==> src/rtl/lut_prog_pkg.sv <==
// Shared types and sizing for the programmable 6-input LUT writer.
package lut_prog_pkg;

  localparam int LUT_ADDR_W = 6;
  localparam int LUT_DEPTH  = 64;
  localparam int CFG_BYTES  = 8;
  localparam int CNT_W      = 3;

  typedef enum logic [1:0] {
    ST_IDLE   = 2'd0,
    ST_LOAD   = 2'd1,
    ST_COMMIT = 2'd2
  } lut_state_t;

  // A frame is well formed only when cfg_last marks exactly the final byte.
  function automatic logic framing_ok(input logic [CNT_W-1:0] cnt, input logic last);
    return last == (cnt == CNT_W'(CFG_BYTES - 1));
  endfunction

endpackage

==> src/rtl/lut_prog_table.sv <==
// Active truth table, registered lookup and optional byte readback (LUT_PROG_READBACK_EN).
module lut_prog_table
  import lut_prog_pkg::*;
#(
  parameter logic [LUT_DEPTH-1:0] RESET_TABLE = 64'h0
) (
  input  logic                  clk,
  input  logic                  rst,
  input  logic                  i_we,
  input  logic [LUT_DEPTH-1:0]  i_wdata,
  input  logic                  i_lk_valid,
  input  logic [LUT_ADDR_W-1:0] i_lk_addr,
  output logic                  o_valid,
  output logic                  o_bit
`ifdef LUT_PROG_READBACK_EN
  ,
  input  logic [CNT_W-1:0]      i_rb_addr,
  output logic [7:0]            o_rb_data
`endif
);

  logic [LUT_DEPTH-1:0] r_active;
  logic                 r_out_valid;
  logic                 r_out_bit;

  // Lookup reads r_active before the commit write lands, so a request on the
  // swap edge sees the old table.
  always_ff @(posedge clk or posedge rst) begin
    if (rst) begin
      r_active    <= RESET_TABLE;
      r_out_valid <= 1'b0;
      r_out_bit   <= 1'b0;
    end else begin
      r_out_valid <= i_lk_valid;
      if (i_lk_valid) begin
        r_out_bit <= r_active[i_lk_addr];
      end
      if (i_we) begin
        r_active <= i_wdata;
      end
    end
  end

  assign o_valid = r_out_valid;
  assign o_bit   = r_out_bit;

`ifdef LUT_PROG_READBACK_EN
  logic [7:0] r_rb_data;

  always_ff @(posedge clk or posedge rst) begin
    if (rst) begin
      r_rb_data <= 8'h00;
    end else begin
      r_rb_data <= r_active[{i_rb_addr, 3'b000} +: 8];
    end
  end

  assign o_rb_data = r_rb_data;
`endif

endmodule

==> src/rtl/lut_prog_writer.sv <==
// Byte-serial loader for a 64-entry LUT with shadow table and atomic commit.
// Optional readback ports are enabled with LUT_PROG_READBACK_EN.
module lut_prog_writer
  import lut_prog_pkg::*;
#(
  parameter logic [63:0] RESET_TABLE = 64'h0
) (
  input  logic       clk,
  input  logic       rst,
  input  logic       cfg_valid,
  output logic       cfg_ready,
  input  logic [7:0] cfg_data,
  input  logic       cfg_last,
  input  logic       in_valid,
  input  logic [5:0] in_addr,
  output logic       out_valid,
  output logic       out_bit,
  output logic       cfg_err,
  output logic       tbl_commit
`ifdef LUT_PROG_READBACK_EN
  ,
  input  logic [2:0] rb_addr,
  output logic [7:0] rb_data
`endif
);

  lut_state_t           r_state;
  logic [CNT_W-1:0]     r_cnt;
  logic [LUT_DEPTH-1:0] r_shadow;
  logic                 r_cfg_ready;
  logic                 r_cfg_err;
  logic                 r_tbl_commit;
  logic                 w_accept;
  logic                 w_commit;

  assign w_accept = cfg_valid & r_cfg_ready;
  assign w_commit = (r_state == ST_COMMIT);

  always_ff @(posedge clk or posedge rst) begin
    if (rst) begin
      r_state      <= ST_IDLE;
      r_cnt        <= '0;
      r_shadow     <= '0;
      r_cfg_ready  <= 1'b1;
      r_cfg_err    <= 1'b0;
      r_tbl_commit <= 1'b0;
    end else begin
      r_tbl_commit <= 1'b0;
      case (r_state)
        ST_IDLE, ST_LOAD: begin
          if (!w_accept) begin
            if (r_state == ST_IDLE) begin
              r_cnt <= '0;
            end
          end else if (!framing_ok(r_cnt, cfg_last)) begin
            r_cfg_err <= 1'b1;
            r_shadow  <= '0;
            r_cnt     <= '0;
            r_state   <= ST_IDLE;
          end else begin
            r_shadow[{r_cnt, 3'b000} +: 8] <= cfg_data;
            r_cnt <= r_cnt + CNT_W'(1);
            if (r_cnt == CNT_W'(CFG_BYTES - 1)) begin
              r_state      <= ST_COMMIT;
              r_cfg_ready  <= 1'b0;
              r_tbl_commit <= 1'b1;
            end else begin
              r_state <= ST_LOAD;
            end
          end
        end
        ST_COMMIT: begin
          // The table module copies r_shadow on this same edge.
          r_state     <= ST_IDLE;
          r_cfg_ready <= 1'b1;
          r_shadow    <= '0;
          r_cnt       <= '0;
        end
        default: begin
          r_state     <= ST_IDLE;
          r_cfg_ready <= 1'b1;
          r_cnt       <= '0;
        end
      endcase
    end
  end

  assign cfg_ready  = r_cfg_ready;
  assign cfg_err    = r_cfg_err;
  assign tbl_commit = r_tbl_commit;

  lut_prog_table #(
    .RESET_TABLE(RESET_TABLE)
  ) u_table (
    .clk       (clk),
    .rst       (rst),
    .i_we      (w_commit),
    .i_wdata   (r_shadow),
    .i_lk_valid(in_valid),
    .i_lk_addr (in_addr),
    .o_valid   (out_valid),
    .o_bit     (out_bit)
`ifdef LUT_PROG_READBACK_EN
    ,
    .i_rb_addr (rb_addr),
    .o_rb_data (rb_data)
`endif
  );

endmodule

==> config.mk <==
export PLATFORM = asap7
export DESIGN_NAME = lut_prog_writer
export DESIGN_NICKNAME = d
export VERILOG_FILES = /design/src/rtl/lut_prog_pkg.sv /design/src/rtl/lut_prog_table.sv /design/src/rtl/lut_prog_writer.sv
export SDC_FILE = /design/constraint.sdc
export NUM_CORES = 1
export LEC_CHECK = 0
export BUFFER_PORTS_ARGS = -buffer_cell BUFx2_ASAP7_75t_R
export CORE_MARGIN = 2
export CORE_UTILIZATION = 62
export CORNER = BC
export CTS_CLUSTER_SIZE = 20
export DETAILED_ROUTE_END_ITERATION = 8
export GPL_ROUTABILITY_DRIVEN = 0
export GPL_TIMING_DRIVEN = 0
export PLACE_DENSITY = 0.82
export SYNTH_ARGS = -nofsm -noshare
export SYNTH_HDL_FRONTEND = slang
export SYNTH_SLANG_ARGS = --single-unit
==> constraint.sdc <==
# times in ps, capacitances in fF
create_clock -name clk -period 548 [get_ports clk]
set_input_delay 54.8 -clock clk [delete_from_list [all_inputs] [get_ports clk]]
set_output_delay 54.8 -clock clk [all_outputs]
set_load 5 [all_outputs]
Word level (Yosys, flattened, before mapping)
Index checks and enable logic that the tools add are counted.

cells by class
  add/subtract/negate cells = 2
  $mul = 0
  div/mod/pow operators = 0
  $lt $le $gt $ge = 1
  eq/ne operators = 8
  shifts and indexed selects = 2
  muxes and demuxes = 22
  bitwise logic cells = 2
  reduce and logical (&&, ||, !) cells = 6

operator list
  cell                      number
  $mux W64                  2
  $pmux W64 S2              1
  $bwmux W64                1
  $shift A8 B8 Y64 const A  1
  $shiftx A8 B8 Y64         1
  $mux W3                   4
  $mux W1                   9
  $mux W2                   4
  $neg A6 Y8                1
  $lt A6 B7 Y1 const B      1
  $bmux W1 S6               1
  $ne A2 B2 Y1 const B      3
  $reduce_and A3 Y1         2
  $add A3 B1 Y3 const B     1
  $eq A3 B3 Y1 const B      1
  $ne A3 B3 Y1 const B      1
  $eq A2 B1 Y1 const B      1
  $eq A2 B2 Y1 const B      1
  $logic_not A2 Y1          1
  $reduce_and A2 Y1         1
  $reduce_bool A2 Y1        1
  $reduce_or A2 Y1          1
  $and A1 B1 Y1             1
  $eq A1 B1 Y1              1
  $not A1 Y1                1

word-level totals
  bits in registers = 138
  bits in latches = 0
  RAM bits = 0
  ROM bits = 0
  input port bits = 19
  output and inout port bits = 5
  logic and storage cells = 52
  memories kept = 0

Longest topological paths before layout
Gate-level depths: netlist of run 1.

  word-level depth = 6
  mapped depth = 8
  depth with buffers taken out = 6

Hierarchy
A second synthesis of run 1 with hierarchy kept.

unflattened totals
  cell total of the unflattened synthesis = 685
  area total of the unflattened synthesis = 101.768 sq um

by module, submodules not included
  module           instances  cells each  area an instance (sq um)  sequential area each (sq um)
  lut_prog_writer  1          336         50.913                    27.294
  lut_prog_table   1          349         50.855                    25.019

Worst setup path before layout of run 1
Ideal clock, no wire load.

  path type = reg2reg
  start = register r_state[1]
  end = register r_shadow[17]
  setup time = 14.8 ps
  arrival = 207.2 ps
  data required time = 533.2 ps
  slack = 326.1 ps
  cell stages (with the launch flop) = 9
  path buffers = 2
  clock period less this slack = 221.9 ps
  path through = DFFASRHQNx1 > INVx3 > OR3x2 > AND2x4 > OR4x1 > BUFx6f > BUFx12f > NAND2x1 > OA211x2

on the way
  longest elaborated chain between the ends = 4
  elaborated cells on any way between the ends = 8
  classes of those cells = eq/ne: 3; mux: 1; reduce/logical: 4

ends and longest elaborated chain
  item                                                          line                   text
  start: declaration                                            lut_prog_writer.sv:27  lut_state_t r_state;
  start signal: assignment                                      lut_prog_writer.sv:41  r_state <= ST_IDLE;
  start signal: assignment                                      lut_prog_writer.sv:59  r_state <= ST_IDLE;
  start signal: assignment                                      lut_prog_writer.sv:64  r_state <= ST_COMMIT;
  $eq A2 B1 Y1 or $logic_not A2 Y1 (tied branches)              lut_prog_writer.sv:49  case (r_state)
  $reduce_or A2 Y1                                              lut_prog_writer.sv:49
  $ne A2 B2 Y1 (no line) or $reduce_bool A2 Y1 (tied branches)  --
  $reduce_and A2 Y1 (no line)                                   --
  end signal: indexed assignment                                lut_prog_writer.sv:61  r_shadow[{r_cnt, 3'b000} +: 8] <= cfg_data;
  end: declaration                                              lut_prog_writer.sv:29  logic [LUT_DEPTH-1:0] r_shadow;

Several ways; a longest one is shown, not always the timed one.
A chain may end at the register's enable or synchronous reset.

Final worst setup path of run 1
  start = register r_state[1]
  end = register r_shadow[16]

Same word-level chain as after synthesis.

==> results of run 1 <==
## kinds of logic (layout without fill, tap and decap cells)
group | after synthesis | in the layout | share of synthesized area
AOI/OAI and AO/OA | 201 | 201 | 0.2194
xor gates and xnor gates | 1 | 1 | 0.001642
and+or+nand+nor | 188 | 188 | 0.1702
buffers and inverters | 127 | 182 | 0.07270
DFF | 138 | 138 | 0.5356
other | 1 | 138 | 0.0004478
## worst max-delay path, cell delays in order, from the launching register on
cell	delay, ps
DFFASRHQNx1	63
INVx3	17
OR3x2	36
AND2x4	21
OR4x1	31
BUFx6f	18
BUFx12f	15
NAND2x1	7
OA211x2	20
## synth_stat cells, types with 8 or more instances
library cell | n | area share
NAND2x1 | 75 | 0.067
OR3x1 | 25 | 0.022
BUFx2 | 28 | 0.021
OA21x2 | 62 | 0.065
AO21x1 | 58 | 0.052
INVx1 | 88 | 0.039
AO221x1 | 8 | 0.012
DFFASRHQNx1 | 138 | 0.54
OA211x2 | 40 | 0.048
NOR2x1 | 24 | 0.021
AO32x1 | 9 | 0.011
AOI21x1 | 17 | 0.020
AND3x1 | 51 | 0.046
## final timing paths
check / end / slack [ps] / depth (start not counted)
setup / recovery: r_shadow[16]$_DFFE_PP0P_ / 301 / 8
hold / removal: u_table.r_active[22]$_DFFE_PP0P_ / 3 / 2
setup reg to reg: r_shadow[16]$_DFFE_PP0P_ / 301 / 8
hold reg to reg: cfg_err$_DFFE_PP0P_ / 38 / 1
max in group asynchronous: r_shadow[62]$_DFFE_PP0P_ / 432 / 4
min in group clk: u_table.o_valid$_DFF_PP0_ / 6 / 2
## state kept, by name (all words and copies together) (netlist names)
signal,flops
u_table.o_valid,1
cfg_ready,1
r_state,2
r_cnt,3
r_shadow,64
u_table.r_active,64
cfg_err,1
tbl_commit,1
u_table.o_bit,1
## through the flow
stage,setup slack [ps],utilization
final,301.5,0.7533
after global routing,295.9,0.7533
after CTS,303.9,0.7533
after detailed placement,307.8,0.7153
after global placement,49.46,0.7109
after floorplan,134.4,-
## what timing repair did
item / in CTS / in global routing
hold buffers: 1 / 0
endpoints found under the hold margin: 1 / 0
endpoints found under the setup margin: 0 / 0
## where the power goes
group          internal, W  switching, W  total [W]
Clock             0.000269      0.000155   0.000424
Combinational    0.0000292     0.0000526  0.0000818
Sequential        0.000232    0.00000715   0.000240
## routing by layer
layer	routed length [um]	global-route usage	vias to the layer above
M7	0	0	-
M6	0	0	0
M5	31	0.01780	0
M4	330	0.02849	43
M3	987	0.1718	670
M2	707	0.2242	3811
M1	-	-	2438
## layout make-up
cell class | instances | area share
Sequential cell | 138 | 0.4582
Inverter | 89 | 0.03461
Tie cell | 138 | 0.05287
Timing Repair Buffer | 23 | 0.01903
Buffer | 38 | 0.02784
Tap cell | 90 | 0.02299
Clock buffer | 25 | 0.04482
Clock inverter | 7 | 0.004980
Multi-Input combinational cell | 390 | 0.3347
==> summary.md, run 1 <==
| Metric | Value |
|---|---|
| Setup-failing EPs final | 0 |
| Gr ovfl total | 0 |
| Die Wd | 16.55 um |
| Pwr dens | 6527 mW/mm^2 |
| Sequential fraction of the synthesis area | 0.5356 |
| DP Cell Count | 905 |
| CTS Buf Count | 17 |
| Sequential Area | 52.31 um^2 |
| Critical path class | flop to flop |
| Synth async-reset ratio | 1.000 |
| Hpwl dp | 1531 um |
| Drt total wl | 2055 um |
| Synth Flop Type | DFFASRHQNx1 |
| Max Clock Freq | 4.056 GHz |
| Peak VDD IR | 2339 uV |
| Total GRT Usage | 0.09027 |
| Max-cap violations | 0 |
| Clock-pin slew on the worst setup and hold paths | 11 ps |
| Area of the die | 273.9 um^2 |
| Core area | 151.6 um^2 |
| CTS Root Cell | BUFx4 |
| CTS HTree Levels | 4 |
| Outcome | completed |
| RSZ-0062 raised after global routing | false |
| Final antenna-violating net count | 0 |
| Number of DRC markers in iteration 0 | 206 |
| Area after DPL | 108.4 um^2 |
| CP arrival | 295 ps |
| Final Cell Area | 114.2 um^2 |
| CTS tree | done |
| Clk_skew | 6.194 ps |
| Largest net degree at the start of global routing | 61 |
| Fraction of layout cells with a size suffix above 1 | 0.2512 |
| P&R area growth vs syn | 16.90% |
| Fin cells | 938 |
| WHS | 3.335 ps |
| Crit path capture type | flop |
| FP Rows | 45 |
| Fillers | 692 |
| Global-route wire length before repair | 3204 um |
| Leak pwr | 57.29 nW |
| Post-route DRC | 0 |
| Crit share post-route | 0.4499 |
| Synth warnings | 1 |
| Final Hold Vio Count | 0 |
| Critical path required time | 596 ps |
| Number of global-route vias before repair | 6,037 |
| Total number of vias | 6,962 |
| Final period demand of the worst path | 246.5 ps |
| Initial DRT Pass Iterations | 4 |
| Type of the worst min-delay path | primary input to async pin |
| Flops & latches, synth | 138 |
| Post_cts resized | 0 |
| Post-CTS setup buffers | 0 |
| Pwr Total | 0.0007452 W |
| Syn Area/Cell | 0.1489 um^2 |
| Startpoint types | flop |
| CTS max path bufs | 2 |
| Final Net Count | 854 |
| Most frequent cells in the layout | DFFASRHQNx1 (138), TIEHIx1 (138), INVx1 (87), NAND2x1 (75), OA21x2 (62) |
| Slew Limit Fails | 0 |
| Critical Path Start | r_state[1]$_DFFE_PP0P_ |
| Cells after Synth | 656 |
| Detail-routed via count per cell | 7.422 |
| Port buffer count | 20 |
| Multi-input gate area | 38.21 um^2 |
| Initial Utilization | 0.6444 |
| Slew HR | 0.6951 |
| Post-synthesis cell type count | 30 |
| Worst r2r src | r_state[1]$_DFFE_PP0P_ |
| Clock Sinks | 138 |
| Worst skew pair latency | 65 ps |
| Die H | 16.55 um |
| N_diodes | 0 |
| Final TNS setup | 0 ps |
| Routed WL per cell | 2.191 um |
| I/O pin count | 24 |
| Worst slew pin tran | 97.57 ps |
| Area of the mapped netlist | 97.67 um^2 |
| Critical path fanouts, max | 10 |
No activity file was read; power rests on OpenSTA's default activity.
==> run 2, diff against run 1 <==
--- a/config.mk
+++ b/config.mk
@@ -5,15 +5,16 @@
 export SDC_FILE = /design/constraint.sdc
 export NUM_CORES = 1
 export LEC_CHECK = 0
+export ABC_AREA = 1
 export BUFFER_PORTS_ARGS = -buffer_cell BUFx2_ASAP7_75t_R
 export CORE_MARGIN = 2
-export CORE_UTILIZATION = 62
+export CORE_UTILIZATION = 56
 export CORNER = BC
 export CTS_CLUSTER_SIZE = 20
 export DETAILED_ROUTE_END_ITERATION = 8
 export GPL_ROUTABILITY_DRIVEN = 0
 export GPL_TIMING_DRIVEN = 0
-export PLACE_DENSITY = 0.82
+export PLACE_DENSITY = 0.78
 export SYNTH_ARGS = -nofsm -noshare
 export SYNTH_HDL_FRONTEND = slang
 export SYNTH_SLANG_ARGS = --single-unit
==> constraint.sdc (replaced) <==
# times in ps, capacitances in fF
create_clock -name clk -period 215 [get_ports clk]
set_input_delay 21.5 -clock clk [delete_from_list [all_inputs] [get_ports clk]]
set_output_delay 21.5 -clock clk [all_outputs]
set_load 5 [all_outputs]
==> run 2 against run 1 <==
Compared with the run above:
- die area grew 11%
- worst hold slack got worse by 1.4 ps
- clock skew shrank 2.1 ps
- cell area grew 6.8%
- sequential cell count unchanged
- power grew to 2.5 times the previous value
- clock power grew 140%
- setup slack got worse by 300 ps
- highest routed layer is now M6
==> summary.md, run 2 <==
| Metric | Value |
|---|---|
| Syn Area/Cell | 0.1456 um^2 |
| Post-route DRC | 0 |
| Outcome | completed |
| WL M4 | 258 um |
| Worst slew pin tran | 95.22 ps |
| Final period demand of the worst path | 210.1 ps |
| Area of the die | 305.3 um^2 |
| Number of global-route vias before repair | 6,361 |
| Fin cells | 1,033 |
| Pwr dens | 15,450 mW/mm^2 |
| Synth cell count leaders | DFFASRHQNx1 (138), AO21x1 (104), INVx1 (93), NOR2x1 (93), AOI21x1 (55) |
| Hpwl dp | 1588 um |
| Simple-gate share of the synthesized area | 0.1721 |
| CTS Root Cell | BUFx4 |
| Fraction of layout cells with a size suffix above 1 | 0.2053 |
| Largest family of logic cells by synthesized area | compound AO/OA/AOI/OAI gates |
| Critical path required time | 262 ps |
| R2r worst-path depth | 7 |
| Final Net Count | 941 |
| Levels on crit path | 7 |
| Crit path capture type | flop |
| Slowest-stage cell, CP | DFFASRHQNx1 |
| Critical Path Start | cfg_ready$_DFFE_PP1P_ |
| CTS Buf Count | 17 |
| Most frequent cells in the layout | DFFASRHQNx1 (138), TIEHIx1 (138), AO21x1 (103), INVx1 (91), NOR2x1 (89) |
| Synth Flop Type | DFFASRHQNx1 |
| Clock Sinks | 138 |
| Clock-pin slew on the worst setup and hold paths | 12 ps |
| Type of the worst min-delay path | primary input to flop |
| Fillers | 886 |
| M2 WL | 762 um |
| Crit share post-route | 0.9770 |
| Slew HR | 0.7024 |
| I/O pin count | 24 |
| Most frequent CP cell | INVx2 |
| CTS HTree Levels | 4 |
| Slew Limit Fails | 0 |
| Clk_skew | 4.057 ps |
| Final Hold Vio Count | 0 |
| Slowest stage delay, CP | 51 ps |
| Detail-routed via count per cell | 6.887 |
| Final antenna-violating net count | 0 |
| Number of DRC markers in iteration 0 | 216 |
| Final Cell Area | 121.9 um^2 |
| Worst r2r src | cfg_ready$_DFFE_PP1P_ |
| Yosys top cell area share | 0.5147 |
| Leak pwr | 55.72 nW |
| Worst skew pair latency | 63 ps |
| Total GRT Usage | 0.08603 |
| Initial DRT Pass Iterations | 5 |
| WP buf/inv | 2 |
| Max Clock Freq | 4.761 GHz |
| M3 WL | 1063 um |
| Core area | 177.2 um^2 |
| Crit-path cells | INVx2 > AND3x4 > NOR2x1 > INVx2 > AND4x2 > AND3x1 > AO21x1 |
| P&R area growth vs syn | 19.93% |
| Die H | 17.47 um |
| Synth async-reset ratio | 1.000 |
| Area leader, netlist | DFFASRHQNx1 |
| Post-synthesis compound-gate area fraction | 0.2322 |
| Count leader, synth | DFFASRHQNx1 |
| Startpoint types | flop |
| Drt total wl | 2115 um |
| Max-cap violations | 0 |
| FP Rows | 49 |
| CP Capture Point | r_shadow[1]$_DFFE_PP0P_ |
| Synth top area cells | DFFASRHQNx1 (51%), AO21x1 (9.0%), NOR2x1 (8.0%), AOI21x1 (6.3%), OAI21x1 (6.2%) |
| Critical path fanouts, max | 9 |
| Critical path class | flop to flop |
| Flops & latches, synth | 138 |
| DP Cell Count | 955 |
| Sequential Area | 52.31 um^2 |
| Sequential fraction of the synthesis area | 0.5147 |
| Setup-failing EPs final | 0 |
| Gr ovfl total | 0 |
| Synthesized-area fraction occupied by adder cells | 0 |
| Cells after Synth | 698 |
| CTS tree | done |
| Area after DPL | 112.6 um^2 |
| Largest net degree at the start of global routing | 64 |
| Reg2reg end | r_shadow[1]$_DFFE_PP0P_ |
| Area of the mapped netlist | 101.6 um^2 |
| Peak VDD IR | 6289 uV |
| Post-synthesis cell type count | 31 |
| CP arrival | 257 ps |
| Total number of vias | 7,114 |
| Die Wd | 17.47 um |
| N_diodes | 0 |
| Synth warnings | 1 |
| CTS max path bufs | 2 |
| Initial Utilization | 0.5736 |
| Top flop regs | r_shadow (64), u_table.r_active (64), r_cnt (3) |
| Global-route wire length before repair | 3343 um |
| Top delay family on crit path | simple AND/OR/NAND/NOR gates |
| Multi-input gate area | 41.52 um^2 |
| R2r setup slk | 5 ps |
| Xor and xnor area share after synthesis | 0.001578 |
| Port buffer count | 20 |
| Routed WL per cell | 2.047 um |
## run 2: cell types whose count changed in the layout (fill, tap and decap cells not counted), moves of 9 or more
cell	before	now
NOR2x1	24	89
NAND2x1	75	13
OA21x2	62	7
OAI21x1	2	54
AO21x1	58	103
AOI21x1	17	55
BUFx2	49	86
OA211x2	40	4
AND3x1	51	20
OR3x1	25	0
OR4x1	1	24
AND4x1	2	13
BUFx3	7	16
## run 2: metrics by stage
stage	hold slack (ps)	setup slack (ps)	total power, W	util	setup TNS (ps)
3_5_place_dp	25.50	-16.75	0.0008618	0.6357	-568.5
4_1_cts	0.3088	-0.9966	0.001874	0.6823	-2.746
3_3_place_gp	25.38	-29.60	0.0008536	0.6320	-431.6
6_report	1.888	4.949	0.001884	0.6880	0
5_1_grt	1.040	-0.3683	0.001931	0.6880	-0.7331
2_1_floorplan	11.53	1.436	0.0008166	-	0
## run 2: what timing repair did
action | 4_1_cts | 5_1_grt
pin swaps | 1 | 1
endpoints found under the hold margin | 92 | 1
setup endpoints to repair | 53 | 54
gates resized for setup | 12 | 4
hold buffers | 33 | 1
setup buffers | 3 | 9
## run 2: cells by family after synthesis
family                 Yosys count
buffers and inverters          142
AND/OR/NAND/NOR                187
XOR/XNOR                         1
other                            1
AO/OA/AOI/OAI                  229
flip-flops                     138
## run 2: power breakdown
| group | internal, W | switching (W) |
|---|---|---|
| Sequential | 0.000600 | 0.0000176 |
| Combinational | 0.0000919 | 0.000169 |
| Clock | 0.000612 | 0.000394 |
| Total | 0.00130 | 0.000580 |
## run 2: how the worst min path moves through the flow
stage	start	endpoint	cells past startpoint
after floorplan	in_valid	u_table.o_valid$_DFF_PP0_	0
after global placement	in_valid	u_table.o_valid$_DFF_PP0_	1
after detailed placement	in_valid	u_table.o_valid$_DFF_PP0_	1
after CTS	cfg_data[6]	r_shadow[6]$_DFFE_PP0P_	4
after global routing	cfg_data[5]	r_shadow[61]$_DFFE_PP0P_	4
final	cfg_data[5]	r_shadow[61]$_DFFE_PP0P_	4
## run 2: final cells by class
type / count / area share
well taps: 98 / 0.02344
tie cells: 138 / 0.04952
repair buffers: 68 / 0.04617
inverters: 100 / 0.03720
flip-flops and latches: 138 / 0.4292
clock inverters: 9 / 0.005742
multi-input cells: 417 / 0.3407
plain buffers: 42 / 0.03074
clock buffers: 23 / 0.03732
## run 2: worst min-delay path, cell delays in order
cell	delay, ps
BUFx2	10
BUFx2	16
AND3x1	13
AO21x1	14
## run 2: routing by layer
metal / up-vias / share of wire / global-route usage
M5: 2 / 0.012 / 0.01588
M6: 0 / 0.0019 / 0
M1: 2610 / - / -
M7: - / 0 / 0
M2: 3927 / 0.36 / 0.2019
M3: 540 / 0.50 / 0.1754
M4: 35 / 0.12 / 0.02635
==> run 3, diff against run 2 <==
--- a/config.mk
+++ b/config.mk
@@ -6,7 +6,7 @@
 export NUM_CORES = 1
 export LEC_CHECK = 0
 export ABC_AREA = 1
-export BUFFER_PORTS_ARGS = -buffer_cell BUFx2_ASAP7_75t_R
+export BUFFER_PORTS_ARGS = -buffer_cell BUFx4_ASAP7_75t_R
 export CORE_MARGIN = 2
 export CORE_UTILIZATION = 56
 export CORNER = BC
==> run 3 against run 2 <==
Compared with the run above:
- non-clock buffer count is 3 lower
- sequential share of layout area is 0.34 points lower
- final cell count is 0.48% lower
- first-iteration DRC count is 5.6% lower
- count of clock-buffer cells in the layout is 4 higher
- critical path type unchanged
- critical endpoint is now r_shadow[33]$_DFFE_PP0P_
- highest routed layer is now M5
==> summary.md, run 3 (synthesis results as in run 2) <==
| Metric | Value |
|---|---|
| Outcome | completed |
| Detail-routed via count per cell | 6.957 |
| Crit path capture type | flop |
| Setup-failing EPs final | 0 |
| Clk_skew | 6.875 ps |
| Final Hold Vio Count | 0 |
| Fraction of layout cells with a size suffix above 1 | 0.2011 |
| P&R area growth vs syn | 20.87% |
| Global-route wire length before repair | 3327 um |
| Worst skew pair latency | 65 ps |
| CP arrival | 260 ps |
| Clock Sinks | 138 |
| Max-cap violations | 0 |
| Core area | 177.2 um^2 |
| Critical path class | flop to flop |
| FP Rows | 49 |
| WL M4 | 257 um |
| Final antenna-violating net count | 0 |
| Pwr dens | 15,850 mW/mm^2 |
| Worst slew pin tran | 107.6 ps |
| Most frequent cells in the layout | DFFASRHQNx1 (138), TIEHIx1 (138), AO21x1 (103), INVx1 (91), NOR2x1 (89) |
| M2 WL | 775 um |
| CTS max path bufs | 2 |
| Top flop regs | r_shadow (64), u_table.r_active (64), r_cnt (3) |
| CTS HTree Levels | 4 |
| Die H | 17.47 um |
| Critical path fanouts, max | 5 |
| Uppermost layer routed | M5 |
| CTS Buf Count | 17 |
| Crit share post-route | 0.9801 |
| Port buffer count | 20 |
| M3 WL | 1053 um |
| Fillers | 861 |
| Hpwl dp | 1604 um |
| Initial Utilization | 0.5736 |
| Area of the die | 305.3 um^2 |
| Startpoint types | flop |
| Peak VDD IR | 6634 uV |
| Max Clock Freq | 4.746 GHz |
| Gr ovfl total | 0 |
| Total GRT Usage | 0.08536 |
| Initial DRT Pass Iterations | 4 |
| Drt total wl | 2119 um |
| Final Net Count | 938 |
| Final TNS setup | 0 ps |
| Pwr Total | 0.001948 W |
| I/O pin count | 24 |
| Die Wd | 17.47 um |
| Setup slack at placement | -17.31 ps |
| CTS tree | done |
| Routed WL per cell | 2.061 um |
| Slew Limit Fails | 0 |
| Critical path required time | 264 ps |
| Clock-pin slew on the worst setup and hold paths | 11 ps |
| Slew HR | 0.6638 |
| Final Worst Setup Slack | 4.287 ps |
| N_diodes | 0 |
| Leak pwr | 57.09 nW |
| Number of DRC markers in iteration 0 | 204 |
| CTS Root Cell | BUFx4 |
| RSZ-0062 raised after global routing | false |
| Number of global-route vias before repair | 6,361 |
| Type of the worst min-delay path | primary input to flop |
| Final period demand of the worst path | 210.7 ps |
| Post-route DRC | 0 |
| Total number of vias | 7,152 |
| Largest net degree at the start of global routing | 64 |
-- run 3: changes by cell type in the layout (fill, tap and decap cells not counted), moves of 3 or more --
cell / delta
BUFx2: -24
BUFx4: +20
INVx3: -5
BUFx3: -4
BUFx6f: +3
BUFx8: +3
-- run 3: stage by stage --
stage	instance area, um^2	instances	util	hold WS [ps]
after global placement	112.6	953	0.6353	29.41
after global routing	122.9	1028	0.6934	0.2374
after CTS	121.9	1021	0.6880	0.1471
after detailed placement	113.2	955	0.6390	29.52
final	122.9	1028	0.6934	1.407
after floorplan	107.7	835	-	11.53
-- run 3: what timing repair did --
item	CTS	global route
gates cloned	0	2
pin swaps	2	3
endpoints found under the setup margin	56	54
gates resized for setup	13	14
setup buffers	6	5
hold buffers	30	0
endpoints found under the hold margin	92	0
-- run 3: power breakdown --
group	total, W	switching, W	leakage [nW]	internal (W)
Clock	0.00107	0.000373	5.18	0.000692
Sequential	0.000618	0.0000176	14.1	0.000600
Combinational	0.000265	0.000169	37.8	0.0000960
Total	0.00195	0.000560	57.1	0.00139
-- run 3: worst max-delay path: stages, from the launching register on --
cell         delay [ps]
DFFASRHQNx1          43
BUFx6f               15
NOR2x2                9
AO21x1               24
NAND2x2              12
AND2x4               20
NOR2x2               16
INVx3                11
NAND2x2              12
INVx2                12
AO21x1               16
-- run 3: final timing paths --
path,end,start,cells after the start,slack (ps)
setup / recovery,r_shadow[33]$_DFFE_PP0P_,r_cnt[0]$_DFFE_PP0P_,10,4
hold / removal,r_shadow[6]$_DFFE_PP0P_,cfg_data[6],4,1
setup reg to reg,r_shadow[33]$_DFFE_PP0P_,r_cnt[0]$_DFFE_PP0P_,10,4
hold reg to reg,r_shadow[42]$_DFFE_PP0P_,r_shadow[42]$_DFFE_PP0P_,1,38
max in group asynchronous,u_table.o_bit$_DFFE_PP0P_,rst,5,130
min in group asynchronous,r_shadow[60]$_DFFE_PP0P_,rst,4,3
-- run 3: metal layers --
layer,up-vias,GRT usage
M7,-,0
M6,0,0
M5,0,0.01813
M4,39,0.02584
M3,524,0.1701
M2,3987,0.2033
M1,2602,-
-- run 3: final cells by class --
class	instances	area [um^2]	area share
clock buffer	27	5.307	0.04320
buffer	42	3.893	0.03169
inverter	100	4.578	0.03727
tie	138	6.036	0.04913
sequential	138	52.31	0.4258
multi-input combinational	417	41.52	0.3380
timing repair buffer	65	6.094	0.04961
clock inverter	3	0.2479	0.002018
tap	98	2.858	0.02326
